===== src/rtl/dcfeb_frame_aligner_if.sv =====
// Purpose: word bus from the GTX receiver into the frame aligner, plus the per-frame results it produces.
// Latency: none (wiring only).
// Backpressure: none; the fiber is a free-running 160 MHz stream with no ready path.
// Ports: master = GTX/receiver side (drives rx_*, force_error, err_clr); slave = aligner (drives frame outputs).
interface dcfeb_frame_aligner_if;
    logic        rx_sync_done;
    logic [15:0] rx_data;
    logic [1:0]  rx_charisk;
    logic [1:0]  rx_disperr;
    logic [1:0]  rx_notintable;
    logic        force_error;
    logic        err_clr;

    logic [3:0]  cew;
    logic [47:0] rcv_data;
    logic [15:0] rcv_kchar;
    logic [47:0] prompt_data;
    logic [2:0]  nonzero_word;
    logic        ltncy_trig;
    logic        valid;
    logic        link_good;
    logic        link_bad;
    logic        link_had_err;
    logic [15:0] errcount;

    modport master (
        output rx_sync_done, rx_data, rx_charisk, rx_disperr, rx_notintable,
        output force_error, err_clr,
        input  cew, rcv_data, rcv_kchar, prompt_data, nonzero_word,
        input  ltncy_trig, valid, link_good, link_bad, link_had_err, errcount
    );

    modport slave (
        input  rx_sync_done, rx_data, rx_charisk, rx_disperr, rx_notintable,
        input  force_error, err_clr,
        output cew, rcv_data, rcv_kchar, prompt_data, nonzero_word,
        output ltncy_trig, valid, link_good, link_bad, link_had_err, errcount
    );
endinterface


===== src/rtl/dcfeb_frame_aligner.sv =====
// Purpose: locks onto the 4-word DCFEB frame (comma in word0) and publishes each complete frame plus link status.
// Latency: rcv_data/rcv_kchar/valid/ltncy_trig update one edge after word3 is sampled, together with cew[3].
// Backpressure: none; every 160 MHz word is consumed, downstream captures rcv_data on cew[0].
// Ports: rx_clk160, gtx_rx_reset (async, active-high), fib = word bus in / frame results out (slave modport).
module dcfeb_frame_aligner #(
    parameter int unsigned LOCK_FRAMES   = 8,
    parameter int unsigned UNLOCK_FRAMES = 4,
    parameter logic [7:0]  COMMA         = 8'hBC,
    parameter logic [7:0]  LTRIG         = 8'hFC,
    parameter logic [15:0] ERR_SAT       = 16'hFFFF   // errcount ceiling
) (
    input  logic                   rx_clk160,
    input  logic                   gtx_rx_reset,
    dcfeb_frame_aligner_if.slave   fib
);

    typedef enum logic [1:0] {HUNT = 2'd0, VERIFY = 2'd1, LOCKED = 2'd2} state_t;

    localparam int RUN_W = $clog2(LOCK_FRAMES + 1);
    localparam int BAD_W = $clog2(UNLOCK_FRAMES + 1);

    state_t           state_q, state_d;
    logic [1:0]       wcnt_q;          // index the next sampled word will get
    logic [1:0]       idx;             // index of the word sampled on this edge
    logic [15:0]      w0_q;
    logic             frame_bad_acc_q; // bad evidence gathered from words 0..idx-1
    logic [RUN_W-1:0] good_run_q;
    logic [BAD_W-1:0] bad_run_q;

    logic is_comma, is_bad, active, last_word, frame_end, frame_bad, lock_lost;

    always_comb begin
        is_comma  = (fib.rx_charisk == 2'b01) &&
                    ((fib.rx_data[7:0] == COMMA) || (fib.rx_data[7:0] == LTRIG));
        is_bad    = |{fib.rx_disperr, fib.rx_notintable};
        // Only HUNT may realign; once framing is assumed the counter free-runs.
        idx       = ((state_q == HUNT) && is_comma) ? 2'd0 : wcnt_q;
        active    = (state_q != HUNT);
        last_word = active && (idx == 2'd3);
        frame_end = last_word && fib.rx_sync_done;
        // At word3 a comma means the framing slipped, so it counts against the frame.
        frame_bad = frame_bad_acc_q | is_bad | fib.force_error | is_comma;
        lock_lost = (state_q == LOCKED) && frame_end && frame_bad &&
                    (bad_run_q == BAD_W'(UNLOCK_FRAMES - 1));
    end

    // FSM: state register
    always_ff @(posedge rx_clk160 or posedge gtx_rx_reset) begin
        if (gtx_rx_reset) state_q <= HUNT;
        else              state_q <= state_d;
    end

    // FSM: next state
    always_comb begin
        state_d = state_q;
        if (!fib.rx_sync_done) begin
            state_d = HUNT;
        end else begin
            case (state_q)
                HUNT:   if (is_comma) state_d = VERIFY;
                VERIFY: if (frame_end) begin
                            if (frame_bad)
                                state_d = HUNT;
                            else if (good_run_q == RUN_W'(LOCK_FRAMES - 1))
                                state_d = LOCKED;
                        end
                LOCKED: if (lock_lost) state_d = HUNT;
                default: state_d = HUNT;
            endcase
        end
    end

    // FSM: outputs. cew marks the word captured on the previous edge (wcnt_q - 1).
    always_comb begin
        fib.cew       = 4'b0000;
        fib.link_good = 1'b0;
        if (state_q != HUNT)   fib.cew       = 4'b0001 << (wcnt_q - 2'd1);
        if (state_q == LOCKED) fib.link_good = 1'b1;
    end

    always_ff @(posedge rx_clk160 or posedge gtx_rx_reset) begin
        if (gtx_rx_reset) begin
            wcnt_q           <= 2'd0;
            w0_q             <= 16'h0;
            frame_bad_acc_q  <= 1'b0;
            good_run_q       <= '0;
            bad_run_q        <= '0;
            fib.rcv_data     <= 48'h0;
            fib.rcv_kchar    <= 16'h0;
            fib.prompt_data  <= 48'h0;
            fib.nonzero_word <= 3'b000;
            fib.ltncy_trig   <= 1'b0;
            fib.valid        <= 1'b0;
            fib.link_bad     <= 1'b0;
            fib.link_had_err <= 1'b0;
            fib.errcount     <= 16'h0;
        end else begin
            wcnt_q <= idx + 2'd1;

            if (idx == 2'd0) begin
                w0_q            <= fib.rx_data;
                frame_bad_acc_q <= is_bad | fib.force_error | ~is_comma;
            end else begin
                frame_bad_acc_q <= frame_bad_acc_q | is_bad | fib.force_error | is_comma;
            end

            if (active) begin
                case (idx)
                    2'd1:    fib.prompt_data[15:0]  <= fib.rx_data;
                    2'd2:    fib.prompt_data[31:16] <= fib.rx_data;
                    2'd3:    fib.prompt_data[47:32] <= fib.rx_data;
                    default: ;
                endcase
            end

            fib.ltncy_trig <= 1'b0;
            if (last_word) begin
                fib.rcv_data     <= {fib.rx_data, fib.prompt_data[31:0]};
                fib.rcv_kchar    <= w0_q;
                fib.nonzero_word <= {fib.rx_data != 16'h0,
                                     fib.prompt_data[31:16] != 16'h0,
                                     fib.prompt_data[15:0] != 16'h0};
                fib.ltncy_trig   <= (w0_q[7:0] == LTRIG);
                fib.valid        <= (state_q == LOCKED) && !frame_bad;
            end
            if (state_d == HUNT) fib.valid <= 1'b0;

            if (state_q == HUNT)
                good_run_q <= '0;
            else if ((state_q == VERIFY) && frame_end && !frame_bad)
                good_run_q <= good_run_q + 1'b1;

            if (state_q != LOCKED)
                bad_run_q <= '0;
            else if (frame_end)
                bad_run_q <= frame_bad ? bad_run_q + 1'b1 : '0;

            // A clear coinciding with a bad frame wins.
            if (fib.err_clr) begin
                fib.errcount     <= 16'h0;
                fib.link_had_err <= 1'b0;
                fib.link_bad     <= 1'b0;
            end else if ((state_q == LOCKED) && frame_end && frame_bad) begin
                if (fib.errcount != ERR_SAT) fib.errcount <= fib.errcount + 16'd1;
                fib.link_had_err <= 1'b1;
                if (lock_lost) fib.link_bad <= 1'b1;
            end
        end
    end

endmodule


===== src/flat_wrapper.sv =====
// flat-port wrapper written by rule: the top's interface ports become plain ports
module dcfeb_frame_aligner_flat 
#(
    parameter int unsigned LOCK_FRAMES   = 8,
    parameter int unsigned UNLOCK_FRAMES = 4,
    parameter logic [7:0]  COMMA         = 8'hBC,
    parameter logic [7:0]  LTRIG         = 8'hFC,
    parameter logic [15:0] ERR_SAT       = 16'hFFFF                      
)
  (rx_clk160, gtx_rx_reset, fib_rx_sync_done, fib_rx_data, fib_rx_charisk, fib_rx_disperr, fib_rx_notintable, fib_force_error, fib_err_clr, fib_cew, fib_rcv_data, fib_rcv_kchar, fib_prompt_data, fib_nonzero_word, fib_ltncy_trig, fib_valid, fib_link_good, fib_link_bad, fib_link_had_err, fib_errcount);
  dcfeb_frame_aligner_if fib_i ();
  input  logic rx_clk160;
  input  logic gtx_rx_reset;
  input wire logic [$bits(fib_i.rx_sync_done)-1:0] fib_rx_sync_done;
  input wire logic [$bits(fib_i.rx_data)-1:0] fib_rx_data;
  input wire logic [$bits(fib_i.rx_charisk)-1:0] fib_rx_charisk;
  input wire logic [$bits(fib_i.rx_disperr)-1:0] fib_rx_disperr;
  input wire logic [$bits(fib_i.rx_notintable)-1:0] fib_rx_notintable;
  input wire logic [$bits(fib_i.force_error)-1:0] fib_force_error;
  input wire logic [$bits(fib_i.err_clr)-1:0] fib_err_clr;
  output wire logic [$bits(fib_i.cew)-1:0] fib_cew;
  output wire logic [$bits(fib_i.rcv_data)-1:0] fib_rcv_data;
  output wire logic [$bits(fib_i.rcv_kchar)-1:0] fib_rcv_kchar;
  output wire logic [$bits(fib_i.prompt_data)-1:0] fib_prompt_data;
  output wire logic [$bits(fib_i.nonzero_word)-1:0] fib_nonzero_word;
  output wire logic [$bits(fib_i.ltncy_trig)-1:0] fib_ltncy_trig;
  output wire logic [$bits(fib_i.valid)-1:0] fib_valid;
  output wire logic [$bits(fib_i.link_good)-1:0] fib_link_good;
  output wire logic [$bits(fib_i.link_bad)-1:0] fib_link_bad;
  output wire logic [$bits(fib_i.link_had_err)-1:0] fib_link_had_err;
  output wire logic [$bits(fib_i.errcount)-1:0] fib_errcount;
  assign fib_i.rx_sync_done = fib_rx_sync_done;
  assign fib_i.rx_data = fib_rx_data;
  assign fib_i.rx_charisk = fib_rx_charisk;
  assign fib_i.rx_disperr = fib_rx_disperr;
  assign fib_i.rx_notintable = fib_rx_notintable;
  assign fib_i.force_error = fib_force_error;
  assign fib_i.err_clr = fib_err_clr;
  assign fib_cew = fib_i.cew;
  assign fib_rcv_data = fib_i.rcv_data;
  assign fib_rcv_kchar = fib_i.rcv_kchar;
  assign fib_prompt_data = fib_i.prompt_data;
  assign fib_nonzero_word = fib_i.nonzero_word;
  assign fib_ltncy_trig = fib_i.ltncy_trig;
  assign fib_valid = fib_i.valid;
  assign fib_link_good = fib_i.link_good;
  assign fib_link_bad = fib_i.link_bad;
  assign fib_link_had_err = fib_i.link_had_err;
  assign fib_errcount = fib_i.errcount;
  dcfeb_frame_aligner #(.LOCK_FRAMES(LOCK_FRAMES), .UNLOCK_FRAMES(UNLOCK_FRAMES), .COMMA(COMMA), .LTRIG(LTRIG), .ERR_SAT(ERR_SAT)) u_core (.rx_clk160(rx_clk160), .gtx_rx_reset(gtx_rx_reset), .fib(fib_i));
endmodule

===== config.mk =====
export PLATFORM = ihp-sg13g2
export DESIGN_NAME = dcfeb_frame_aligner_flat
export DESIGN_NICKNAME = d
export VERILOG_FILES = /design/src/rtl/dcfeb_frame_aligner_if.sv /design/src/rtl/dcfeb_frame_aligner.sv /design/src/flat_wrapper.sv
export SDC_FILE = /design/constraint.sdc
export NUM_CORES = 1
export LEC_CHECK = 0
export BUFFER_PORTS_ARGS = -buffer_cell sg13g2_buf_4
export CORE_MARGIN = 20
export CORE_UTILIZATION = 53
export CTS_CLUSTER_SIZE = 4
export DETAILED_ROUTE_END_ITERATION = 6
export PLACE_DENSITY = 0.9
export SETUP_SLACK_MARGIN = 0.1
export SYNTH_ARGS = -nofsm -noshare
export SYNTH_HDL_FRONTEND = slang
export SYNTH_SLANG_ARGS = --single-unit

===== constraint.sdc =====
create_clock -name rx_clk160 -period 4.3 [get_ports rx_clk160]
set_input_delay 0.86 -clock rx_clk160 [delete_from_list [all_inputs] [get_ports rx_clk160]]
set_output_delay 0.86 -clock rx_clk160 [all_outputs]
set_load 0.05 [all_outputs]

==> results of run 1 <==
## state kept, by name (all words and copies together), names as in the netlist
signal	count
u_core.fib.prompt_data	48
u_core.fib.errcount	16
u_core.fib.ltncy_trig	1
u_core.wcnt_q	2
u_core.good_run_q	4
u_core.frame_bad_acc_q	1
u_core.state_q	2
u_core.fib.valid	1
u_core.fib.link_bad	1
u_core.fib.nonzero_word	3
u_core.w0_q	16
u_core.fib.rcv_data	32
u_core.bad_run_q	3
u_core.fib.link_had_err	1
u_core.fib.rcv_kchar	16
## worst register-to-register path: stages (launching register included)
cell	delay (ns)
dfrbpq_1	0.22
and2_1	0.19
and2_1	0.23
buf_1	0.23
buf_1	0.24
buf_1	0.25
buf_1	0.26
buf_1	0.25
mux2_1	0.22
## layer usage
layer | global-route usage | part of all wire | up-vias | wire, um
Metal1 | - | - | 2288 | -
Metal2 | 0.2729 | 0.53 | 2298 | 14320
Metal3 | 0.1595 | 0.43 | 141 | 11820
Metal4 | 0.001176 | 0.038 | 0 | 1032
Metal5 | 0 | 0 | - | 0
## cell usage after synthesis
| library cell | number | share of area |
|---|---|---|
| nand2b_1 | 5 | 0.0040 |
| buf_1 | 34 | 0.022 |
| xnor2_1 | 4 | 0.0051 |
| nor2b_1 | 8 | 0.0064 |
| nand4_1 | 8 | 0.0077 |
| or2_1 | 2 | 0.0016 |
| mux2_1 | 120 | 0.19 |
| a22oi_1 | 2 | 0.0019 |
| nand3b_1 | 1 | 0.0011 |
| nand3_1 | 19 | 0.015 |
| nor2_1 | 24 | 0.015 |
| a221oi_1 | 3 | 0.0038 |
| nor4_2 | 2 | 0.0038 |
| a21o_1 | 7 | 0.0078 |
| and4_1 | 2 | 0.0026 |
| nor3_1 | 12 | 0.0096 |
| nand2_2 | 1 | 0.00096 |
| and3_1 | 1 | 0.0011 |
| nand2_1 | 10 | 0.0064 |
| dfrbpq_1 | 147 | 0.64 |
| and2_1 | 6 | 0.0048 |
| buf_2 | 5 | 0.0040 |
| a21oi_1 | 20 | 0.016 |
| o21ai_1 | 5 | 0.0040 |
| or4_1 | 1 | 0.0013 |
| buf_4 | 2 | 0.0026 |
| inv_1 | 18 | 0.0086 |
| nor4_1 | 15 | 0.014 |
## cell type report
class / instances / area share
timing repair buffer: 211 / 0.1786
clock buffer: 49 / 0.09819
multi-input combinational: 278 / 0.2421
inverter: 18 / 0.006396
sequential: 147 / 0.4701
clock inverter: 13 / 0.004619
## power by group
group	total (mW)	internal, mW	switching [mW]
Sequential	2.03	1.98	0.0499
Combinational	0.221	0.106	0.115
Clock	1.61	1.11	0.496
Total	3.86	3.19	0.661
## cell families after synthesis
group                  Yosys count  synth area share
flip-flops                     147            0.6357
multiplexers                   120            0.1922
AND/OR/NAND/NOR                117           0.09641
buffers and inverters           59           0.03700
AO/OA/AOI/OAI                   37           0.03363
XOR/XNOR                         4          0.005125
## how the worst min path moves through the flow
stage,start,end,cells past startpoint
floorplan,u_core.w0_q[5],u_core.fib.ltncy_trig,2
global placement,u_core.fib.link_bad,u_core.fib.link_bad,2
detailed placement,u_core.fib.link_bad,u_core.fib.link_bad,2
CTS,u_core.fib.link_bad,u_core.fib.link_bad,2
global route,u_core.fib.link_bad,u_core.fib.link_bad,2
finish,u_core.fib.link_bad,u_core.fib.link_bad,2
## metrics by stage
step / std cells / hold slack, ns / setup slack, ns / utilization
floorplan: 484 / 0.2660 / 0.7261 / -
global placement: 654 / 0.2820 / 1.816 / 0.6735
detailed placement: 654 / 0.2808 / 1.763 / 0.6735
CTS: 716 / 0.2891 / 2.087 / 0.7506
global route: 716 / 0.3012 / 1.967 / 0.7506
finish: 716 / 0.2890 / 2.052 / 0.7506
==> summary.md, run 1 <==
| Metric | Value |
|---|---|
| Status | `complete, but fails checks` |
| Failing checks | `fanout limit` |
| Reg2Reg Depth | `8` |
| Post-CTS Setup Bufs | `0` |
| Reg2Reg Capture Point | `u_core.fib.rcv_data[7]` |
| # resized after CTS | `0` |
| Vias in the first global route | `4948` |
| Power Density | `251.7 mW/mm2` |
| CP endpoint kind | `flop` |
| Launch point of the worst path | `fib_rx_data[0]` |
| Via count | `4727` |
| Commonest non-fill, non-tap cells in the layout | `buf_4, dfrbpq_1, mux2_1, buf_1, buf_8` |
| Element type at the critical path start | `input pin` |
| Final instance area | `0.01532 mm2` |
| First-pass GRT wire length | `40280 um` |
| Pwr Total | `3.856 mW` |
| Fin crit share | `0.5228` |
| Gr ovfl total | `0` |
| Final estimated routing congestion in global placement | `0.5475` |
| Worst IR Drop VDD | `2.178 mV` |
| Tot GR Track Use | `0.1051` |
| R2r setup slk | `2.09 ns` |
| Initial Utilization | `0.5551` |
| Hold-fix buffers, CTS | `0` |
| CTS tree | `built` |
| Max-fanout violation count | `1` |
| Setup CP Type | `in2reg` |
| Die area | `0.03467 mm2` |
| Worst Path Required | `4.54 ns` |
| Syn Area/Cell | `23.41 um2` |
| CP peak stage delay | `0.37 ns` |
| Clock Skews | `0.007380 ns` |
| Maximum operating frequency | `444.8 MHz` |
| Dpl hpwl | `19590 um` |
| WL final | `27180 um` |
| Synth warn | `1` |
| Max_slew headroom | `0.8290` |
| WL/cell | `37.95 um` |
| Share of cells above drive strength 1 | `0.3045` |
| Crit path cell chain | `buf_4 -> or2_1 -> or4_1 -> a221oi_1 -> buf_1 -> buf_1 -> nand4_1 -> mux2_1` |
| Largest net degree at the start of global routing | `17` |
| Crit-path most repeated cell | `buf_1` |
| Commonest non-fill, non-tap cell in the layout | `buf_4` |
| Final hold violation count | `0` |
| Antenna violations before repair | `0` |
| Reg clk slew, reported paths | `0.02 ns` |
| Die Width | `186.2 um` |
| Register area | `0.007201 mm2` |
| WP data arrival | `2.49 ns` |
| Yosys reg bits | `147` |
| Routed Antenna Nets | `0` |
| Syn Nets | `511` |
| # diodes | `0` |
| PortBufs | `166` |
| Nets@finish | `732` |
| CTS Buf Count | `49` |
| Mean number of vias per cell | `6.602` |
| Synth Cell Area | `0.01133 mm2` |
| Tap cells | `0` |
| Initial DRC count | `335` |
| Detailed-route DRC error count | `0` |
| Sequential-to-total area share from yosys stat | `0.6357` |
| Clk Latency, worst-skew pair | `0.37 ns` |
| Drt pass-1 iters | `4` |
| Setup TNS Final | `0 ns` |
| Area of the core | `0.02041 mm2` |
| Synth Instances | `484` |
| RSZ-0062 raised after global routing | `no` |
| Root buffer cell | `buf_8` |
| CP max stage cell | `a221oi_1` |
| Footprint of the multi-input gates | `0.003709 mm2` |
| Core Rows | `37` |
| Critical path depth | `8` |
| Filler cells | `705` |
| Area delta synth->final | `35.22%` |
| Critical Path Sink | `u_core.fib.errcount[9]` |
| Tmin final | `2.248 ns` |
| Static Leak | `484.0 nW` |
| Die height | `186.2 um` |
| H-tree depth | `5` |
| Crit path buffers/inverters | `3` |
| Synth cell types | `28` |
| CTS sink count | `147` |
| Hold Crit Class | `reg2reg` |
| CP top delay family | `simple AND/OR/NAND/NOR gates` |
| Final number of setup-violating endpoints | `0` |
| Post-DP Area | `0.01374 mm2` |
| Final count of pins violating max slew | `0` |
| FF-to-FF Start | `u_core.wcnt_q[0]` |
| I/O pins | `167` |
| Critical Path Fanout Max | `8` |
| CTS Buffer Depth | `3` |
| Max-Cap Viols | `0` |
| Worst slew pin tran | `0.4287 ns` |
(Power assumes the default switching activity.)
==> run 2, diff against run 1 <==
==> constraint.sdc (replaced) <==
create_clock -name rx_clk160 -period 2.13 [get_ports rx_clk160]
set_input_delay 0.426 -clock rx_clk160 [delete_from_list [all_inputs] [get_ports rx_clk160]]
set_output_delay 0.426 -clock rx_clk160 [all_outputs]
set_load 0.05 [all_outputs]
==> summary.md, run 2 (synthesized netlist as in run 1, its figures left out) <==
| Metric | Value |
|---|---|
| CTS tree | `built` |
| Power Density | `504.3 mW/mm2` |
| CP peak stage delay | `0.34 ns` |
| Largest net degree at the start of global routing | `17` |
| H-tree depth | `5` |
| Reg2Reg Depth | `7` |
| CTS sink count | `147` |
| Non-filler instance count after layout | `723` |
| Critical Path Fanout Max | `8` |
| Routed Antenna Nets | `0` |
| Hold Crit Class | `in2reg` |
| Final estimated routing congestion in global placement | `0.5511` |
| Tap cells | `0` |
| Internal power | `6.453 mW` |
| I/O pins | `167` |
| CTS Buf Count | `49` |
| Commonest non-fill, non-tap cell in the layout | `buf_4` |
| Die area | `0.03467 mm2` |
| Gr ovfl total | `0` |
| Clock Skews | `0.005335 ns` |
| Most flops, register | `u_core.fib.prompt_data` |
| Die Width | `186.2 um` |
| Root buffer cell | `buf_8` |
| Number of flip-flops in the largest register | `48` |
| Crit path buffers/inverters | `1` |
| Mean number of vias per cell | `6.515` |
| Tmin final | `1.761 ns` |
| Area delta synth->final | `35.75%` |
| Sequential power share | `0.527` |
| Filler cells | `734` |
| CTS Buffer Depth | `3` |
| Max_slew headroom | `0.8463` |
| Final hold violation count | `0` |
| Static Leak | `474.5 nW` |
| WL/cell | `36.10 um` |
| R2r setup slk | `0.47 ns` |
| Antenna violations before repair | `0` |
| Status | `complete, but fails checks` |
| PortBufs | `166` |
| WL final | `26100 um` |
| Failing checks | `fanout limit` |
| Detailed-route DRC error count | `0` |
| Clk Latency, worst-skew pair | `0.36 ns` |
| Maximum operating frequency | `568.0 MHz` |
| NetSw | `1.302 mW` |
| CP max stage cell | `nor3_1` |
| Clock power share | `0.415` |
| Combinational power share | `0.058` |
| Register area | `0.007201 mm2` |
| Area of the core | `0.02041 mm2` |
| Fin crit share | `0.8266` |
| Drt pass-1 iters | `4` |
| Footprint of the multi-input gates | `0.003709 mm2` |
| FF-to-FF Start | `u_core.fib.errcount[0]` |
| Tot GR Track Use | `0.1006` |
| Max-fanout violation count | `1` |
| Reg clk slew, reported paths | `0.03 ns` |
| Setup CP Type | `reg2out` |
| Share of cells above drive strength 1 | `0.3084` |
| Die height | `186.2 um` |
| Via count | `4710` |
| Dpl hpwl | `19560 um` |
| Element type at the critical path start | `flop` |
| Worst Hold Depth | `3` |
| Post-CTS Setup Bufs | `0` |
| CP endpoint kind | `primary output` |
| Initial Utilization | `0.5551` |
| Worst Path Required | `1.70 ns` |
| Final number of setup-violating endpoints | `0` |
| Initial DRC count | `260` |
| # diodes | `0` |
| Setup TNS Final | `0 ns` |
| Vias in the first global route | `4843` |
| Reg2Reg Capture Point | `u_core.fib.errcount[9]` |
| RSZ-0062 raised after global routing | `no` |
| First-pass GRT wire length | `38730 um` |
| Nets@finish | `739` |
| Final count of pins violating max slew | `0` |
| Cells after DPL | `661` |
| WP data arrival | `1.33 ns` |
| Min-delay src | `fib_rx_sync_done` |
| Commonest non-fill, non-tap cells in the layout | `buf_4, dfrbpq_1, mux2_1, buf_1, buf_8` |
| Max-Cap Viols | `0` |
| Switching part of the total | `0.1679` |
| Core Rows | `37` |
| Hold Path End | `u_core.state_q[1]` |
| Worst IR Drop VDD | `6.746 mV` |
| Worst slew pin tran | `0.3855 ns` |
| Crit path cell chain | `nor2_1 -> nor3_1 -> buf_4` |
| CP top delay family | `simple AND/OR/NAND/NOR gates` |
| Largest registers | `u_core.fib.prompt_data (48), u_core.fib.rcv_data (32)` |
| # resized after CTS | `0` |
| Hold-fix buffers, CTS | `0` |
run 2: worst max-delay path by stage:
stage,cells after the start,end,start
final,3,fib_cew[0],u_core.state_q[0]
after global routing,3,fib_cew[0],u_core.state_q[0]
after CTS,3,fib_cew[0],u_core.state_q[0]
after detailed placement,8,u_core.fib.errcount[9],fib_rx_data[5]
after global placement,8,u_core.fib.errcount[9],fib_rx_data[0]
after floorplan,1,u_core.bad_run_q[0],gtx_rx_reset
run 2: area by class of cell:
type,count,share of cell area
Clock inverter,13,0.004601
Sequential cell,147,0.4683
Inverter,18,0.006489
Multi-Input combinational cell,278,0.2412
Timing Repair Buffer,218,0.1817
Clock buffer,49,0.09781
run 2: metrics by stage:
| stage | cell area, um2 | total power, mW | setup slack, ns | utilization | hold slack (ns) |
|---|---|---|---|---|---|
| after detailed placement | 13800 | 4.555 | 0.2113 | 0.6764 | 0.3007 |
| after CTS | 15380 | 7.764 | 0.3490 | 0.7536 | 0.2264 |
| after global placement | 13800 | 4.542 | 0.2695 | 0.6764 | 0.2818 |
| after floorplan | 11330 | 4.387 | 0.2169 | - | 0.2660 |
| after global routing | 15380 | 7.943 | 0.2597 | 0.7536 | 0.2364 |
| final | 15380 | 7.756 | 0.3693 | 0.7536 | 0.2378 |
run 2: metal layers:
metal   routed length, um  GRT usage
Metal2              13850     0.2593
Metal3              11610     0.1547
Metal4                642          0
Metal5                  0          0
run 2: worst register-to-register path, stage delays in order (launching register included):
cell,delay (ns)
dfrbpq_1,0.24
nand4_1,0.33
nor4_2,0.31
a221oi_1,0.12
buf_1,0.15
buf_1,0.15
nand4_1,0.09
mux2_1,0.16
run 2: power groups by stage:
stage	registers [mW]	logic (mW)	clock network, mW
final	4.09	0.450	3.22
after global routing	4.10	0.479	3.36
after CTS	4.09	0.453	3.22
after detailed placement	4.11	0.443	0
after global placement	4.10	0.437	0
after floorplan	4.13	0.255	0
==> run 3, diff against run 2 <==
==> constraint.sdc (replaced) <==
create_clock -name rx_clk160 -period 1.7 [get_ports rx_clk160]
set_input_delay 0.34 -clock rx_clk160 [delete_from_list [all_inputs] [get_ports rx_clk160]]
set_output_delay 0.34 -clock rx_clk160 [all_outputs]
set_load 0.05 [all_outputs]
==> summary.md, run 3 (synthesized netlist as in run 1, its figures left out) <==
| Metric | Value |
|---|---|
| Status | `complete, but fails checks` |
| Failing checks | `fanout limit` |
| Area delta synth->final | `37.24%` |
| Post-CTS Setup Bufs | `0` |
| H-tree depth | `5` |
| Gr ovfl total | `0` |
| CTS Buffer Depth | `3` |
| Root buffer cell | `buf_8` |
| Metal2 WL | `14430 um` |
| Setup TNS Final | `0 ns` |
| Largest registers | `u_core.fib.prompt_data (48), u_core.fib.rcv_data (32)` |
| Die area | `0.03467 mm2` |
| Tap cells | `0` |
| Tmin final | `1.551 ns` |
| Clk Latency, worst-skew pair | `0.36 ns` |
| Fin crit share | `0.9126` |
| RSZ-0062 raised after global routing | `yes` |
| Metal4 Wirelength | `950 um` |
| Finished Core Util | `0.7618` |
| Reg2Reg Depth | `8` |
| Final count of pins violating max slew | `0` |
| Power Density | `626.4 mW/mm2` |
| CTS sink count | `147` |
| Die height | `186.2 um` |
| Final estimated routing congestion in global placement | `0.5617` |
| Drt pass-1 iters | `4` |
| Pwr Total | `9.740 mW` |
| First-pass GRT wire length | `40050 um` |
| Largest net degree at the start of global routing | `17` |
| Max Used Layer | `Metal5` |
| Commonest non-fill, non-tap cell in the layout | `buf_4` |
| Hold Path End | `u_core.fib.valid` |
| WP data arrival | `1.21 ns` |
| Number of flip-flops in the largest register | `48` |
| Element type at the critical path start | `flop` |
| Max-fanout violation count | `1` |
| Reg clk slew, reported paths | `0.03 ns` |
| Share of cells above drive strength 1 | `0.3152` |
| Worst IR Drop VDD | `5.242 mV` |
| PortBufs | `166` |
| Critical Path Fanout Max | `8` |
| Hold Crit Class | `in2reg` |
| Static Leak | `469.9 nW` |
| Detailed-route DRC error count | `0` |
| Commonest non-fill, non-tap cells in the layout | `buf_4, dfrbpq_1, mux2_1, buf_1, buf_8` |
| Mean number of vias per cell | `6.527` |
| Hold WS | `0.1667 ns` |
| # diodes | `0` |
| FF-to-FF Start | `u_core.wcnt_q[0]` |
| Initial Utilization | `0.5551` |
| Tot GR Track Use | `0.1037` |
| Metal3 wire len | `11930 um` |
| Reg2Reg Capture Point | `u_core.fib.errcount[1]` |
| Final hold violation count | `0` |
| CP endpoint kind | `primary output` |
| Routed Antenna Nets | `0` |
| Initial DRC count | `283` |
| Antenna violations before repair | `0` |
| Dpl hpwl | `19770 um` |
| WL final | `27340 um` |
| Core Rows | `37` |
| Worst Hold Depth | `3` |
| I/O pins | `167` |
| Vias in the first global route | `4964` |
| Clock Skews | `0.01294 ns` |
| Via count | `4804` |
| Max_slew headroom | `0.8412` |
| Most flops, register | `u_core.fib.prompt_data` |
| Nets@finish | `752` |
| R2r setup slk | `0.21 ns` |
| CTS Buf Count | `49` |
| Maximum operating frequency | `644.6 MHz` |
| Max-Cap Viols | `0` |
| CTS tree | `built` |
| Worst slew pin tran | `0.3982 ns` |
| Die Width | `186.2 um` |
| Setup CP Type | `reg2out` |
| Area of the core | `0.02041 mm2` |
| Min-delay src | `fib_rx_sync_done` |
| WL/cell | `37.14 um` |
| Worst Path Required | `1.36 ns` |
| Hold-fix buffers, CTS | `0` |
| Final number of setup-violating endpoints | `0` |
run 3: cell type report:
type | instances | area [um2]
clock inverter | 13 | 70.76
fill | 707 | 4861
multi-input combinational | 278 | 3725
timing repair buffer | 231 | 2943
sequential | 147 | 7201
inverter | 18 | 103.4
clock buffer | 49 | 1504
run 3: worst max path at each step:
stage	to	depth (start not counted)	startpoint
global placement	u_core.fib.errcount[6]	8	fib_rx_data[5]
finish	fib_cew[2]	3	u_core.wcnt_q[0]
global route	fib_cew[0]	3	u_core.state_q[0]
CTS	fib_cew[1]	3	u_core.state_q[0]
detailed placement	u_core.fib.errcount[1]	9	fib_rx_data[5]
floorplan	u_core.fib.errcount[9]	7	fib_rx_data[0]
run 3: repair_timing:
item,4_1_cts,5_1_grt
resized for setup,1,2
endpoints found under the setup margin,1,2
gates cloned,0,0
run 3: per-layer routing:
| layer | global-route usage | up-vias |
|---|---|---|
| Metal1 | - | 2333 |
| Metal4 | 0.002874 | 2 |
| Metal3 | 0.1590 | 141 |
| Metal5 | 0 | - |
| Metal2 | 0.2653 | 2328 |
run 3: through the flow:
step | instances | cell area (um2) | setup WS (ns)
floorplan | 484 | 11330 | 0.2364
global placement | 674 | 13960 | 0.08069
detailed placement | 674 | 13960 | 0.03602
CTS | 736 | 15530 | 0.1246
global route | 736 | 15550 | 0.07293
finish | 736 | 15550 | 0.1485
run 3: worst max-delay path, stage by stage (launching register included):
cell and delay [ns]:
dfrbpq_1 0.24, and2_1 0.21, and2_2 0.24, buf_4 0.17
run 3: where the power goes:
group / total [mW] / internal [mW] / switching, mW
sequential: 5.12 / 5.00 / 0.120
combinational: 0.580 / 0.278 / 0.302
clock: 4.04 / 2.81 / 1.23
total: 9.74 / 8.09 / 1.65
